==> src/rtl/karatsuba_poly_mult_seq.sv <==
// rtl/karatsuba_poly_mult_seq.sv - digit-serial carry-less GF(2)[x] multiplier with optional mod-P reduction
module karatsuba_poly_mult_seq #(
  parameter int             N    = 8,
  parameter int             D    = 2,
  parameter logic [N-1:0]   POLY = N'(8'h1B)
) (
  input  logic             clk,
  input  logic             rst_n,
  input  logic             in_valid,
  output logic             in_ready,
  input  logic [N-1:0]     in_a,
  input  logic [N-1:0]     in_b,
  input  logic             in_reduce,
  output logic             out_valid,
  input  logic             out_ready,
  output logic [2*N-2:0]   out_c,
  output logic             out_reduced
);

  // W: full product width; RW: width of (acc * x^D) before folding back into N bits
  localparam int W  = 2*N-1;
  localparam int RW = N+D;
  localparam int ND = N/D;
  localparam int CW = $clog2(ND+1);
  localparam logic [RW-1:0] P_FULL = RW'({1'b1, POLY});

  typedef enum logic [1:0] {S_IDLE, S_BUSY, S_DONE} state_t;

  state_t          state_q, state_d;
  logic [N-1:0]    a_q, a_d;
  logic [N-1:0]    b_q, b_d;
  logic            reduce_q, reduce_d;
  logic [CW-1:0]   cnt_q, cnt_d;
  logic [W-1:0]    acc_q, acc_d;

  logic [D-1:0]    digit;
  logic [RW-1:0]   prod;
  logic [W-1:0]    full_next;
  logic [W-1:0]    red_next;

  // Schoolbook N x D carry-less product; result fits in N+D-1 bits
  function automatic logic [RW-1:0] clmul_digit(input logic [N-1:0] a, input logic [D-1:0] dg);
    logic [RW-1:0] r;
    r = '0;
    for (int i = 0; i < D; i++) begin
      if (dg[i]) r = r ^ (RW'(a) << i);
    end
    return r;
  endfunction

  // Fold bits N..N+D-1 back using x^N = POLY, highest bit first
  function automatic logic [N-1:0] reduce_mod_p(input logic [RW-1:0] v);
    logic [RW-1:0] t;
    t = v;
    for (int i = RW-1; i >= N; i--) begin
      if (t[i]) t = t ^ (P_FULL << (i-N));
    end
    return t[N-1:0];
  endfunction

  // Datapath for one digit step; reduction is linear so acc*x^D and A*digit are folded together
  always_comb begin
    digit     = b_q[N-1 -: D];
    prod      = clmul_digit(a_q, digit);
    full_next = (acc_q << D) ^ W'(prod);
    red_next  = W'(reduce_mod_p((RW'(acc_q[N-1:0]) << D) ^ prod));
  end

  // Next-state logic: IDLE accepts, BUSY consumes N/D digits then one settle cycle, DONE holds until taken
  always_comb begin
    state_d  = state_q;
    a_d      = a_q;
    b_d      = b_q;
    reduce_d = reduce_q;
    cnt_d    = cnt_q;
    acc_d    = acc_q;
    case (state_q)
      S_IDLE: begin
        if (in_valid) begin
          a_d      = in_a;
          b_d      = in_b;
          reduce_d = in_reduce;
          cnt_d    = '0;
          acc_d    = '0;
          state_d  = S_BUSY;
        end
      end
      S_BUSY: begin
        if (cnt_q == CW'(ND)) begin
          state_d = S_DONE;
        end else begin
          acc_d = reduce_q ? red_next : full_next;
          b_d   = b_q << D;
          cnt_d = cnt_q + CW'(1);
        end
      end
      S_DONE: begin
        if (out_ready) state_d = S_IDLE;
      end
      default: state_d = S_IDLE;
    endcase
  end

  // State and datapath registers; reset aborts any transaction in flight
  always_ff @(posedge clk or negedge rst_n) begin
    if (!rst_n) begin
      state_q  <= S_IDLE;
      a_q      <= '0;
      b_q      <= '0;
      reduce_q <= 1'b0;
      cnt_q    <= '0;
      acc_q    <= '0;
    end else begin
      state_q  <= state_d;
      a_q      <= a_d;
      b_q      <= b_d;
      reduce_q <= reduce_d;
      cnt_q    <= cnt_d;
      acc_q    <= acc_d;
    end
  end

  assign in_ready    = (state_q == S_IDLE);
  assign out_valid   = (state_q == S_DONE);
  assign out_c       = acc_q;
  assign out_reduced = reduce_q;

endmodule

==> config.mk <==
export PLATFORM = asap7
export DESIGN_NAME = karatsuba_poly_mult_seq
export DESIGN_NICKNAME = d
export VERILOG_FILES = /design/src/rtl/karatsuba_poly_mult_seq.sv
export SDC_FILE = /design/constraint.sdc
export NUM_CORES = 1
export LEC_CHECK = 0
export BUFFER_PORTS_ARGS = -buffer_cell BUFx2_ASAP7_75t_R
export CAP_MARGIN = 10
export CORE_MARGIN = 0.75
export CORE_UTILIZATION = 31
export CORNER = TC
export CTS_CLUSTER_SIZE = 25
export DETAILED_ROUTE_END_ITERATION = 10
export PLACE_DENSITY = 0.62
export SLEW_MARGIN = 40
export SYNTH_ARGS = -nofsm -noshare
export SYNTH_HDL_FRONTEND = slang
export SYNTH_SLANG_ARGS = --single-unit
==> constraint.sdc <==
# times in ps, capacitances in fF
create_clock -name clk -period 660 [get_ports clk]
set_input_delay 66 -clock clk [delete_from_list [all_inputs] [get_ports clk]]
set_output_delay 66 -clock clk [all_outputs]
set_load 10 [all_outputs]
# == After elaboration in Yosys (flattened, before gate mapping) ==
# Cells that the tools add are included.
# word_totals
regBits,37
out_inout_bits,18
# classes
addsub,1
eq_ne,7
muxes,18
n_bitwise,5
n_reduce_logical,5
# op_table
cell,n
$mux 15,3
$pmux 15 s2,1
$mux 8,3
$pmux 8 s2,1
$xor 15x10->15,1
$mux 10,1
$xor 10x10->10,1
$xor 8x9->9,1
$not 4->4,2
$mux 2,3
$mux 3,2
$mux 6,1
$ne 2x2->1 const B,3
$pmux 2 s3,1
$pmux 3 s2,1
$reduce_and 3->1,2
$mux 5,1
$add 3x1->3 const B,1
$eq 3x3->1 const B,1
$eq 2x1->1 const B,1
$eq 2x2->1 const B,1
$logic_not 2->1,1
$ne 2x1->1 const B,1
$reduce_and 2->1,1
$reduce_bool 2->1,1

# == Depth between registers and ports, before layout ==
# Gate-level depths: netlist of the first run.
# depth
ltp_word,11
mapped_depth,7
mapped_depth_nobuf,5

# == Least setup slack after synthesis of the first run ==
# OpenSTA, ideal clock, no wires.
# synth_path
path_kind,register -> register
start,"reg reduce_q, in the netlist out_reduced"
end,"reg acc_q[0], in the netlist out_c[0]"
arrival_time_ps,235.5
required_ps,634.3
setup_slack_ps,398.8
stages_incl_launch_ff,5
synth_period_minus_slack_ps,261.2
cell_sequence,DFFASRHQNx1 -> INVx1 -> AND3x1 -> XNOR2x2 -> OAI21x1
# synth_between
elab_chain_cells,3
# synth_lines
item,line_no,text
start: declaration,32,"logic reduce_q, reduce_d;"
start signal: assignment,117,reduce_q <= reduce_d;
$mux 15,92,acc_d = reduce_q ? red_next : full_next;
$mux 15,89,if (cnt_q == CW'(ND)) begin
$pmux 15 s2,77,case (state_q)
end signal: assignment,112,acc_q <= '0;
end signal: assignment,119,acc_q <= acc_d;
end: declaration,34,"logic [W-1:0] acc_q, acc_d;"
# No other way between the ends. The select of a mux whose other input is x is not followed.
# A chain may end at the register's enable or synchronous reset.

# == Worst setup path after layout of the first run ==
# layout_path
start,reg state_q[1]
end,out out_valid
# layout_between
elab_chain_cells,1
# layout_lines
item,line_no,text
start: declaration,29,"state_t state_q, state_d;"
start signal: assignment,114,state_q <= state_d;
$eq 2x2->1,124,assign out_valid = (state_q == S_DONE);
end: declaration,14,"output logic out_valid,"
# No other way between the ends.

==> results.py, run 1 <==
metrics = {
    "synth": {
        "syn-cell-area_um2": 31.43,
        "yosysTopAreaCell": "DFFASRHQNx1",
        "yosysTopAreaCellShare_pct": 44.62,
        "synth_compound_area_share_pct": 23.38,
        "synth_comb_area_leader": "compound AO/OA/AOI/OAI gates",
        "synth_fa_ha_area_share_pct": 0,
        "synthTopCellsByArea": "DFFASRHQNx1 45%, XNOR2x2 7.1%, AO21x1 4.7%",
        "synth_xor_area_share_pct": 7.143,
        "avgSynthCellArea_um2": 0.1476,
        "yosys_warnings": 1,
        "netlist_instances": 213,
        "yosysSeqAreaShare_pct": 44.62,
        "synth-seq-cells": 37,
        "synthSimpleGateAreaFrac_pct": 16.60,
        "synthDistinctLibCells": 32,
    },
    "final_layout": {
        "drive_gt1_share_pct": 33.80,
        "finalNetCount": 308,
        "layout_commonest_cell": "BUFx2",
        "n_fill_cell": 522,
        "final_util_pct": 37.87,
        "n_antenna_cell": 0,
        "finalNonFillerCells": 361,
        "syn_to_final_growth_pct": 20.87,
        "mostFrequentLayoutCells": "44 x BUFx2, 37 x DFFASRHQNx1, 37 x TIEHIx1",
    },
    "power": {
        "intPower_uw": 279.0,
        "switching_share_pct": 45.34,
        "pwr_density_cell_mw_per_mm2": 13440,
        "p_total_uw": 510.5,
        "clockPowerShare_pct": 7.0,
        "leakage_uw": 0.02318,
        "p_comb_share_pct": 63.5,
        "p_sw_uw": 231.5,
        "power.share.sequential_pct": 29.5,
        "peakVddDrop_v": 0.002808,
    },
    "job": {
        "drv_cap": 0,
    },
    "worst_setup_path": {
        "critical_path_class": "reg2out",
        "critPathArrivalTime_ps": 262,
        "slowest_delay_ps": 110,
        "r2r_slack_ps": 366,
        "slowest_stage": "DFFASRHQNx1",
        "path_cells": "INVx2, AND2x2, BUFx2",
        "crit_buf_inv": 2,
        "cp_max_fo": 16,
        "required_ps": 594,
        "crit_cells": 3,
        "cp-end-kind": "output pin",
        "start_kind": "flop",
        "critPathTopFamily": "flip-flops",
        "reg2reg_depth": 5,
    },
    "timing": {
        "max_freq_mhz": 3047,
        "tns_ps": 0,
        "fin_crit_sh_pct": 49.73,
        "min_period_ps": 328.2,
        "setup_viol": 0,
        "maxSlewHeadroom_pct": 47.72,
        "slew_viol_final": 0,
        "whs_ps": 27.28,
        "rsz0062_at_grt": "false",
        "worst_pin_slew_ps": 167.3,
        "hold_viol_final": 0,
        "fin_worst_skew_ps": 4.636,
    },
    "drt": {
        "vias": 2198,
        "routed_wl_um": 613,
        "drc": 0,
        "drt-initial-drc-count": 48,
        "wire_per_inst_um": 1.698,
        "ant_nets": 0,
        "drtPass1Iterations": 3,
        "vias_per_cell": 6.089,
    },
    "clock_tree": {
        "cts_resized": 0,
        "post-cts-setup-buffers": 0,
        "holdBufCountCts": 0,
        "clock_path_buffers": 2,
        "cts_sinks": 37,
        "cts_inserted_buffers": 5,
        "cts_tree": "done",
        "path_clk_slew_ps": 34,
        "htreeDepth": 2,
        "clk_root_buffer_cell": "BUFx2",
        "insertion_delay_ps": 53,
    },
    "grt": {
        "grt_pass1_vias": 2129,
        "grt.overflow.total": 0,
        "grt_usage_pct": 5.827,
        "grt_pass1_wl_um": 1008,
        "grt_max_degree": 38,
    },
    "floorplanning": {
        "die_height_um": 11.57,
        "start_util_pct": 31.33,
        "core-area_um2": 100.3,
        "ioPinCount": 39,
        "die_w_um": 11.57,
        "dieArea_um2": 133.8,
        "rows": 37,
    },
    "placement": {
        "dpl.cell_count": 354,
        "place_congestion": 0.5190,
        "dp_hpwl_um": 461,
        "port_buffers": 38,
    },
    "run_status": {
        "status": "finished, final reports clean",
    },
    "hold_path": {
        "min_path_type": "in2reg",
        "holdPathStages": 2,
    },
}
-- cells by family (layout without fill, tap and decap cells) --
logic type / after synthesis / after routing
XOR/XNOR: 14 / 14
other: 1 / 37
buffers and inverters: 43 / 81
flip-flops: 37 / 37
AND/OR/NAND/NOR: 55 / 55
AO/OA/AOI/OAI: 63 / 63
-- flip-flops by register name, summed over array words and instances, names as in the netlist --
signal       count
a_q              8
b_q              8
cnt_q            3
out_c           15
out_reduced      1
state_q          2
-- layer usage --
| metal | GRT usage, % | wire length, um |
|---|---|---|
| M2 | 13.24 | 238 |
| M3 | 11.58 | 302 |
| M4 | 1.963 | 50 |
| M5 | 1.759 | 21 |
| M6 | 0 | 0 |
| M7 | 0 | 0 |
-- path summary, 6_finish.rpt --
check                            from        end
hold / removal                in_a[4]     a_q[4]
setup / recovery           state_q[1]  out_valid
hold reg to reg              out_c[8]  out_c[10]
max in group asynchronous       rst_n   cnt_q[2]
setup reg to reg           state_q[1]  out_c[11]
min in group asynchronous       rst_n     b_q[4]
-- synth_stat cells --
cell type    number
AND2x2            3
AND2x4            3
AND3x1           10
AND4x1            3
AND5x1            2
AO211x2           1
AO21x1           17
AO221x1           4
AO22x2            4
AO32x1            6
AOI211x1          2
AOI21x1           2
BUFx2             4
BUFx3             4
BUFx4f            2
BUFx6f            2
DFFASRHQNx1      37
INVx1            29
INVx2             2
NAND2x1           1
NAND2x2           1
NOR2x1           17
OA211x2           2
OA21x2           12
OAI21x1           6
OAI22x1           7
OR2x2             3
OR2x4             2
OR3x1             9
OR4x1             1
TIEHIx1           1
XNOR2x2          14
-- per-stage QoR --
stage	area, um^2	setup WS, ps
floorplan	33.01	398.8
global placement	36.77	340.4
detailed placement	37.38	373.1
CTS	38.00	331.6
global route	38.00	319.6
finish	38.00	331.8
-- layout make-up --
class	count	area (um^2)	area share [%]
well taps	74	2.158	5.679
repair buffers	43	3.383	8.903
inverters	31	1.385	3.645
multi-input cells	132	14.81	38.99
flip-flops and latches	37	14.03	36.91
tie cells	37	1.618	4.259
clock buffers	7	0.6124	1.612
-- power groups by stage --
stage	Combinational, uW	Clock (uW)	Sequential (uW)
3_3_place_gp	316	0	153
2_1_floorplan	303	0	139
3_5_place_dp	325	0	153
6_report	324	35.7	151
5_1_grt	339	38.1	154
4_1_cts	325	36.5	151
Note: power is estimated with default switching activity, not from simulation.
==> run 2, diff against run 1 <==
==> constraint.sdc (replaced) <==
# times in ps, capacitances in fF
create_clock -name clk -period 320 [get_ports clk]
set_input_delay 32 -clock clk [delete_from_list [all_inputs] [get_ports clk]]
set_output_delay 32 -clock clk [all_outputs]
set_load 10 [all_outputs]
==> run 2 against run 1 <==
Final cell count up 2.8%. Clock power grew 100%. Utilization is 0.65 points higher. Die area unchanged. Clock skew is 0.61 ps higher. Power up 110%. First-iteration DRC count shrank 10%. Combinational power rose by 110%. Wire length fell by 1.5%. Count of clock-buffer cells in the layout unchanged. Critical path type is now reg2reg.
==> results.py, run 2 (synthesized netlist as in run 1, its figures left out) <==
metrics = {
    "worst_setup_path": {
        "cp-end-kind": "flop",
        "required_ps": 355,
        "cp_common_cell": "XNOR2x2",
        "cp_max_fo": 12,
        "slowest_stage": "DFFASRHQNx1",
        "path_cells": "OR2x4, XNOR2x2, XNOR2x2, AO22x2",
        "critical_path_class": "reg2reg",
        "critPathArrivalTime_ps": 299,
        "start_kind": "flop",
        "slowest_delay_ps": 109,
        "r2r_slack_ps": 56,
    },
    "floorplanning": {
        "start_util_pct": 31.33,
        "core-area_um2": 100.3,
        "ioPinCount": 39,
        "die_w_um": 11.57,
        "rows": 37,
        "dieArea_um2": 133.8,
        "die_height_um": 11.57,
    },
    "placement": {
        "port_buffers": 38,
        "dpl.cell_count": 353,
        "place_congestion": 0.5251,
        "dp_hpwl_um": 450.6,
    },
    "clock_tree": {
        "cts_inserted_buffers": 5,
        "clk_root_buffer_cell": "BUFx2",
        "cts_tree": "done",
        "cts_sinks": 37,
        "htreeDepth": 2,
        "path_clk_slew_ps": 33,
        "insertion_delay_ps": 52,
        "cts_resized": 0,
        "clock_path_buffers": 2,
    },
    "timing": {
        "worst_pin_slew_ps": 163.9,
        "fin_crit_sh_pct": 82.44,
        "max_freq_mhz": 3791,
        "maxSlewHeadroom_pct": 48.78,
        "rsz0062_at_grt": "false",
        "slew_viol_final": 0,
        "fin_worst_skew_ps": 5.250,
        "setup_viol": 0,
        "tns_ps": 0,
        "hold_viol_final": 0,
        "min_period_ps": 263.8,
    },
    "drt": {
        "drt-initial-drc-count": 43,
        "vias_per_cell": 6.124,
        "routed_wl_um": 604,
        "vias": 2272,
        "wire_per_inst_um": 1.628,
        "drc": 0,
        "drtPass1Iterations": 2,
        "ant_nets": 0,
    },
    "final_layout": {
        "largest_reg_flops": 15,
        "mostFrequentLayoutCells": "55 x BUFx2, 37 x DFFASRHQNx1, 37 x TIEHIx1",
        "layout_commonest_cell": "BUFx2",
        "finalNetCount": 318,
        "drive_gt1_share_pct": 36.03,
        "final-seq-area_um2": 14.03,
        "syn_to_final_growth_pct": 22.96,
        "n_antenna_cell": 0,
        "n_fill_cell": 540,
        "finalNonFillerCells": 371,
        "multi_input_area_um2": 14.81,
    },
    "power": {
        "leakage_uw": 0.02364,
        "pwr_density_cell_mw_per_mm2": 27130,
        "peakVddDrop_v": 0.006166,
    },
    "run_status": {
        "status": "finished, final reports clean",
    },
    "grt": {
        "grt_pass1_wl_um": 994,
        "grt_max_degree": 38,
        "grt_usage_pct": 5.732,
        "grt.overflow.total": 0,
        "grt_pass1_vias": 2196,
    },
    "hold_path": {
        "min_path_type": "in2reg",
    },
    "job": {
        "drv_cap": 0,
    },
}
[run 2: changes by cell type in the layout (fill, tap and decap cells not counted)]
cell	previous run	this run
BUFx2	44	55
BUFx6f	3	2
[run 2: area by class of cell]
class | instances | share of cell area [%]
tie | 37 | 4.187
clock buffer | 7 | 1.584
multi-input combinational | 132 | 38.33
inverter | 31 | 3.584
timing repair buffer | 53 | 10.45
tap | 74 | 5.583
sequential | 37 | 36.29
[run 2: path summary, 6_finish.rpt]
path / cells past startpoint / startpoint / to
worst max-delay path: 4 / b_q[7] / out_c[2]
worst min-delay path: 2 / in_valid / b_q[1]
worst max register to register: 4 / b_q[7] / out_c[2]
worst min register to register: 2 / b_q[1] / b_q[1]
max in group asynchronous: 1 / rst_n / out_c[13]
min in group asynchronous: 1 / rst_n / out_c[6]
[run 2: metrics by stage]
step / hold slack, ps / util (%) / total power, uW / area, um^2 / setup slack [ps]
3_5_place_dp: 56.96 / 37.11 / 980.9 / 37.24 / 56.74
5_1_grt: 2.307 / 38.52 / 1091 / 38.65 / 45.64
4_1_cts: 4.956 / 38.52 / 1054 / 38.65 / 55.69
2_1_floorplan: 10.84 / - / 910.3 / 33.01 / 58.81
3_3_place_gp: 56.81 / 37.11 / 976.2 / 37.24 / 59.44
6_report: 5.800 / 38.52 / 1049 / 38.65 / 56.19
[run 2: critical path: cells and delay by family (launching register included)]
family                    cells  cell delay, ps
DFF                           1             109
xor gates and xnor gates      2              65
AOI/OAI and AO/OA             1              20
and+or+nand+nor               1              51
[run 2: repair_timing]
action / 4_1_cts / 5_1_grt
setup buffers: 0 / 0
hold endpoints to repair: 11 / 0
hold buffers: 11 / 0
[run 2: power breakdown]
part | total [uW] | internal, uW | switching [uW]
logic | 677 | 315 | 363
registers | 300 | 231 | 68.9
clock network | 71.5 | 29.5 | 42.1
[run 2: layer usage]
metal  wire length, um  part of all wire, %  global-route usage (%)
M2                 245                   41                   12.91
M3                 297                   49                   11.85
M4                  40                  6.6                   1.606
M5                  20                  3.3                   1.574
M6                   0                    0                       0
M7                   0                    0                       0
==> run 3, diff against run 2 <==
--- a/config.mk
+++ b/config.mk
@@ -5,6 +5,7 @@
 export SDC_FILE = /design/constraint.sdc
 export NUM_CORES = 1
 export LEC_CHECK = 0
+export ABC_AREA = 1
 export BUFFER_PORTS_ARGS = -buffer_cell BUFx2_ASAP7_75t_R
 export CAP_MARGIN = 10
 export CORE_MARGIN = 0.75
==> constraint.sdc (replaced) <==
# times in ps, capacitances in fF
create_clock -name clk -period 250 [get_ports clk]
set_input_delay 25 -clock clk [delete_from_list [all_inputs] [get_ports clk]]
set_output_delay 25 -clock clk [all_outputs]
set_load 10 [all_outputs]
==> run 3 against run 2 <==
Global-route usage is 0.55 points lower. Largest power group unchanged. Utilization is 3.1 points higher. Wire length is 9.8% lower.
==> results.py, run 3 <==
metrics = {
    "final_layout": {
        "n_antenna_cell": 0,
        "n_fill_cell": 484,
        "final_area_um2": 40.37,
        "final-seq-area_um2": 14.03,
        "largest_reg_flops": 15,
        "drive_gt1_share_pct": 39.14,
        "syn_to_final_growth_pct": 29.88,
        "layout_commonest_cell": "BUFx2",
        "finalNonFillerCells": 399,
        "finalNetCount": 347,
        "mostFrequentLayoutCells": "66 x BUFx2, 53 x NOR2x1, 37 x DFFASRHQNx1, 37 x TIEHIx1, 27 x INVx1",
        "multi_input_area_um2": 14.73,
    },
    "power": {
        "pwr_density_cell_mw_per_mm2": 29670,
        "p_comb_share_pct": 63.9,
        "leakage_uw": 0.02610,
        "p_total_uw": 1198,
        "p_sw_uw": 564.0,
        "intPower_uw": 633.9,
        "peakVddDrop_v": 0.006511,
        "clockPowerShare_pct": 8.3,
        "power.share.sequential_pct": 27.8,
        "switching_share_pct": 47.08,
    },
    "timing": {
        "slew_viol_final": 0,
        "hold_viol_final": 0,
        "worst_pin_slew_ps": 161.1,
        "max_freq_mhz": 4171,
        "fin_crit_sh_pct": 95.89,
        "min_period_ps": 239.7,
        "tns_ps": 0,
        "rsz0062_at_grt": "false",
        "setup_ws_ps": 10.27,
        "fin_worst_skew_ps": 5.520,
        "setup_viol": 0,
        "maxSlewHeadroom_pct": 49.66,
    },
    "run_status": {
        "status": "finished, final reports clean",
    },
    "placement": {
        "port_buffers": 38,
        "dpl.cell_count": 367,
        "dp_hpwl_um": 406.9,
        "dp_slack_ps": 13.85,
        "place_congestion": 0.5163,
        "place_area_um2": 37.88,
    },
    "worst_setup_path": {
        "critical_path_class": "reg2reg",
        "cp-end-kind": "flop",
        "worst_r2r_endpoint": "b_q[7]",
        "critPathArrivalTime_ps": 277,
        "critPathCapture": "b_q[7]",
        "cp_max_fo": 6,
        "reg2reg_depth": 7,
        "r2r_start": "cnt_q[0]",
        "crit_start": "cnt_q[0]",
        "r2r_slack_ps": 10,
        "required_ps": 287,
        "start_kind": "flop",
    },
    "clock_tree": {
        "insertion_delay_ps": 54,
        "clock_path_buffers": 2,
        "cts_sinks": 37,
        "htreeDepth": 2,
        "cts_tree": "done",
        "path_clk_slew_ps": 37,
        "clk_root_buffer_cell": "BUFx2",
        "cts_inserted_buffers": 5,
    },
    "drt": {
        "wire_per_inst_um": 1.366,
        "drtPass1Iterations": 3,
        "vias_per_cell": 5.318,
        "ant_nets": 0,
        "drc": 0,
        "drt-initial-drc-count": 54,
        "routed_wl_um": 545,
        "vias": 2122,
    },
    "synth": {
        "yosysSeqAreaShare_pct": 45.12,
        "synthDistinctLibCells": 26,
        "synthTopCellsByCount": "53 x NOR2x1, 37 x DFFASRHQNx1, 29 x INVx1, 15 x AO21x1, 15 x XOR2x2",
        "netlist_instances": 217,
        "synth-seq-cells": 37,
        "synthTopCellsByArea": "DFFASRHQNx1 45%, NOR2x1 15%, XOR2x2 7.7%",
        "yosysTopAreaCell": "DFFASRHQNx1",
        "synth.most_common_cell": "NOR2x1",
        "synth_top_flop_cell": "DFFASRHQNx1",
        "yosys_warnings": 1,
        "syn-cell-area_um2": 31.09,
        "yosysTopAreaCellShare_pct": 45.12,
        "async_reset_ff_share_pct": 100.0,
        "avgSynthCellArea_um2": 0.1432,
    },
    "floorplanning": {
        "core-area_um2": 97.10,
        "ioPinCount": 39,
        "dieArea_um2": 132.5,
        "die_w_um": 11.51,
        "start_util_pct": 32.01,
        "rows": 36,
        "die_height_um": 11.51,
    },
    "grt": {
        "grt_pass1_wl_um": 900,
        "grt_pass1_vias": 1967,
        "grt.overflow.total": 0,
        "grt_max_degree": 38,
        "grt_usage_pct": 5.187,
    },
    "job": {
        "drv_cap": 0,
    },
    "hold_path": {
        "min_path_type": "in2reg",
    },
}
[run 3: cell types whose count changed after synthesis, moves of 7 or more]
cell     before  now
NOR2x1       17   53
XOR2x2        0   15
AO21x2        0   14
XNOR2x2      14    2
OA21x2       12    1
OR3x1         9    1
AO22x1        0    7
[run 3: routing by layer]
metal | wire, um | GRT usage, % | vias up
M1 | - | - | 850
M2 | 234 | 12.22 | 1161
M3 | 260 | 9.874 | 85
M4 | 35 | 1.914 | 26
M5 | 15 | 1.395 | 0
M6 | 0 | 0 | 0
M7 | 0 | 0 | -
[run 3: power by group through the flow]
stage               clock (uW)  sequential, uW  combinational [uW]
finish                    99.1             333                 766
global route               108             339                 801
CTS                        102             335                 765
detailed placement           0             340                 760
global placement             0             340                 755
floorplan                    0             332                 656
[run 3: what timing repair did]
action,CTS,global route
setup endpoints to repair,0,5
hold buffers,13,10
resized for setup,0,2
hold endpoints to repair,31,10
setup buffers,0,1
[run 3: kinds of logic (layout without fill, tap and decap cells)]
family | after synthesis | count (layout) | share of synthesized area, %
flops | 37 | 37 | 45.12
buf+inv | 40 | 114 | 7.364
other cells | 1 | 37 | 0.1407
compound gates | 47 | 47 | 16.04
simple gates | 74 | 74 | 22.00
xor+xnor | 18 | 18 | 9.334
[run 3: per-stage QoR]
step	utilization (%)	hold slack [ps]
final	41.58	3.155
after CTS	40.71	0.07293
after detailed placement	39.01	49.90
after global placement	39.01	49.63
after floorplan	-	3.837
after global routing	41.58	-0.5706
[run 3: layout make-up]
class / count / share of cell area [%]
clock buffer: 6 / 1.336
clock inverter: 2 / 0.3973
inverter: 31 / 3.503
multi-input combinational: 139 / 36.48
sequential: 37 / 34.74
tap: 72 / 5.200
tie: 37 / 4.009
timing repair buffer: 75 / 14.34
[run 3: worst min-delay path by stage]
| stage | startpoint | to | depth (start not counted) |
|---|---|---|---|
| floorplan | rst_n | a_q[0] | 0 |
| global placement | in_a[2] | a_q[2] | 2 |
| detailed placement | in_a[2] | a_q[2] | 2 |
| CTS | in_a[0] | a_q[0] | 3 |
| global route | out_ready | state_q[1] | 4 |
| finish | out_ready | state_q[1] | 4 |
[run 3: worst max-delay path, cell delays in order (launching register included)]
cell	delay, ps
DFFASRHQNx1	69
INVx2	14
OR3x1	37
NAND2x2	23
NAND2x2	20
BUFx3	30
NOR2x1	12
AO21x2	17
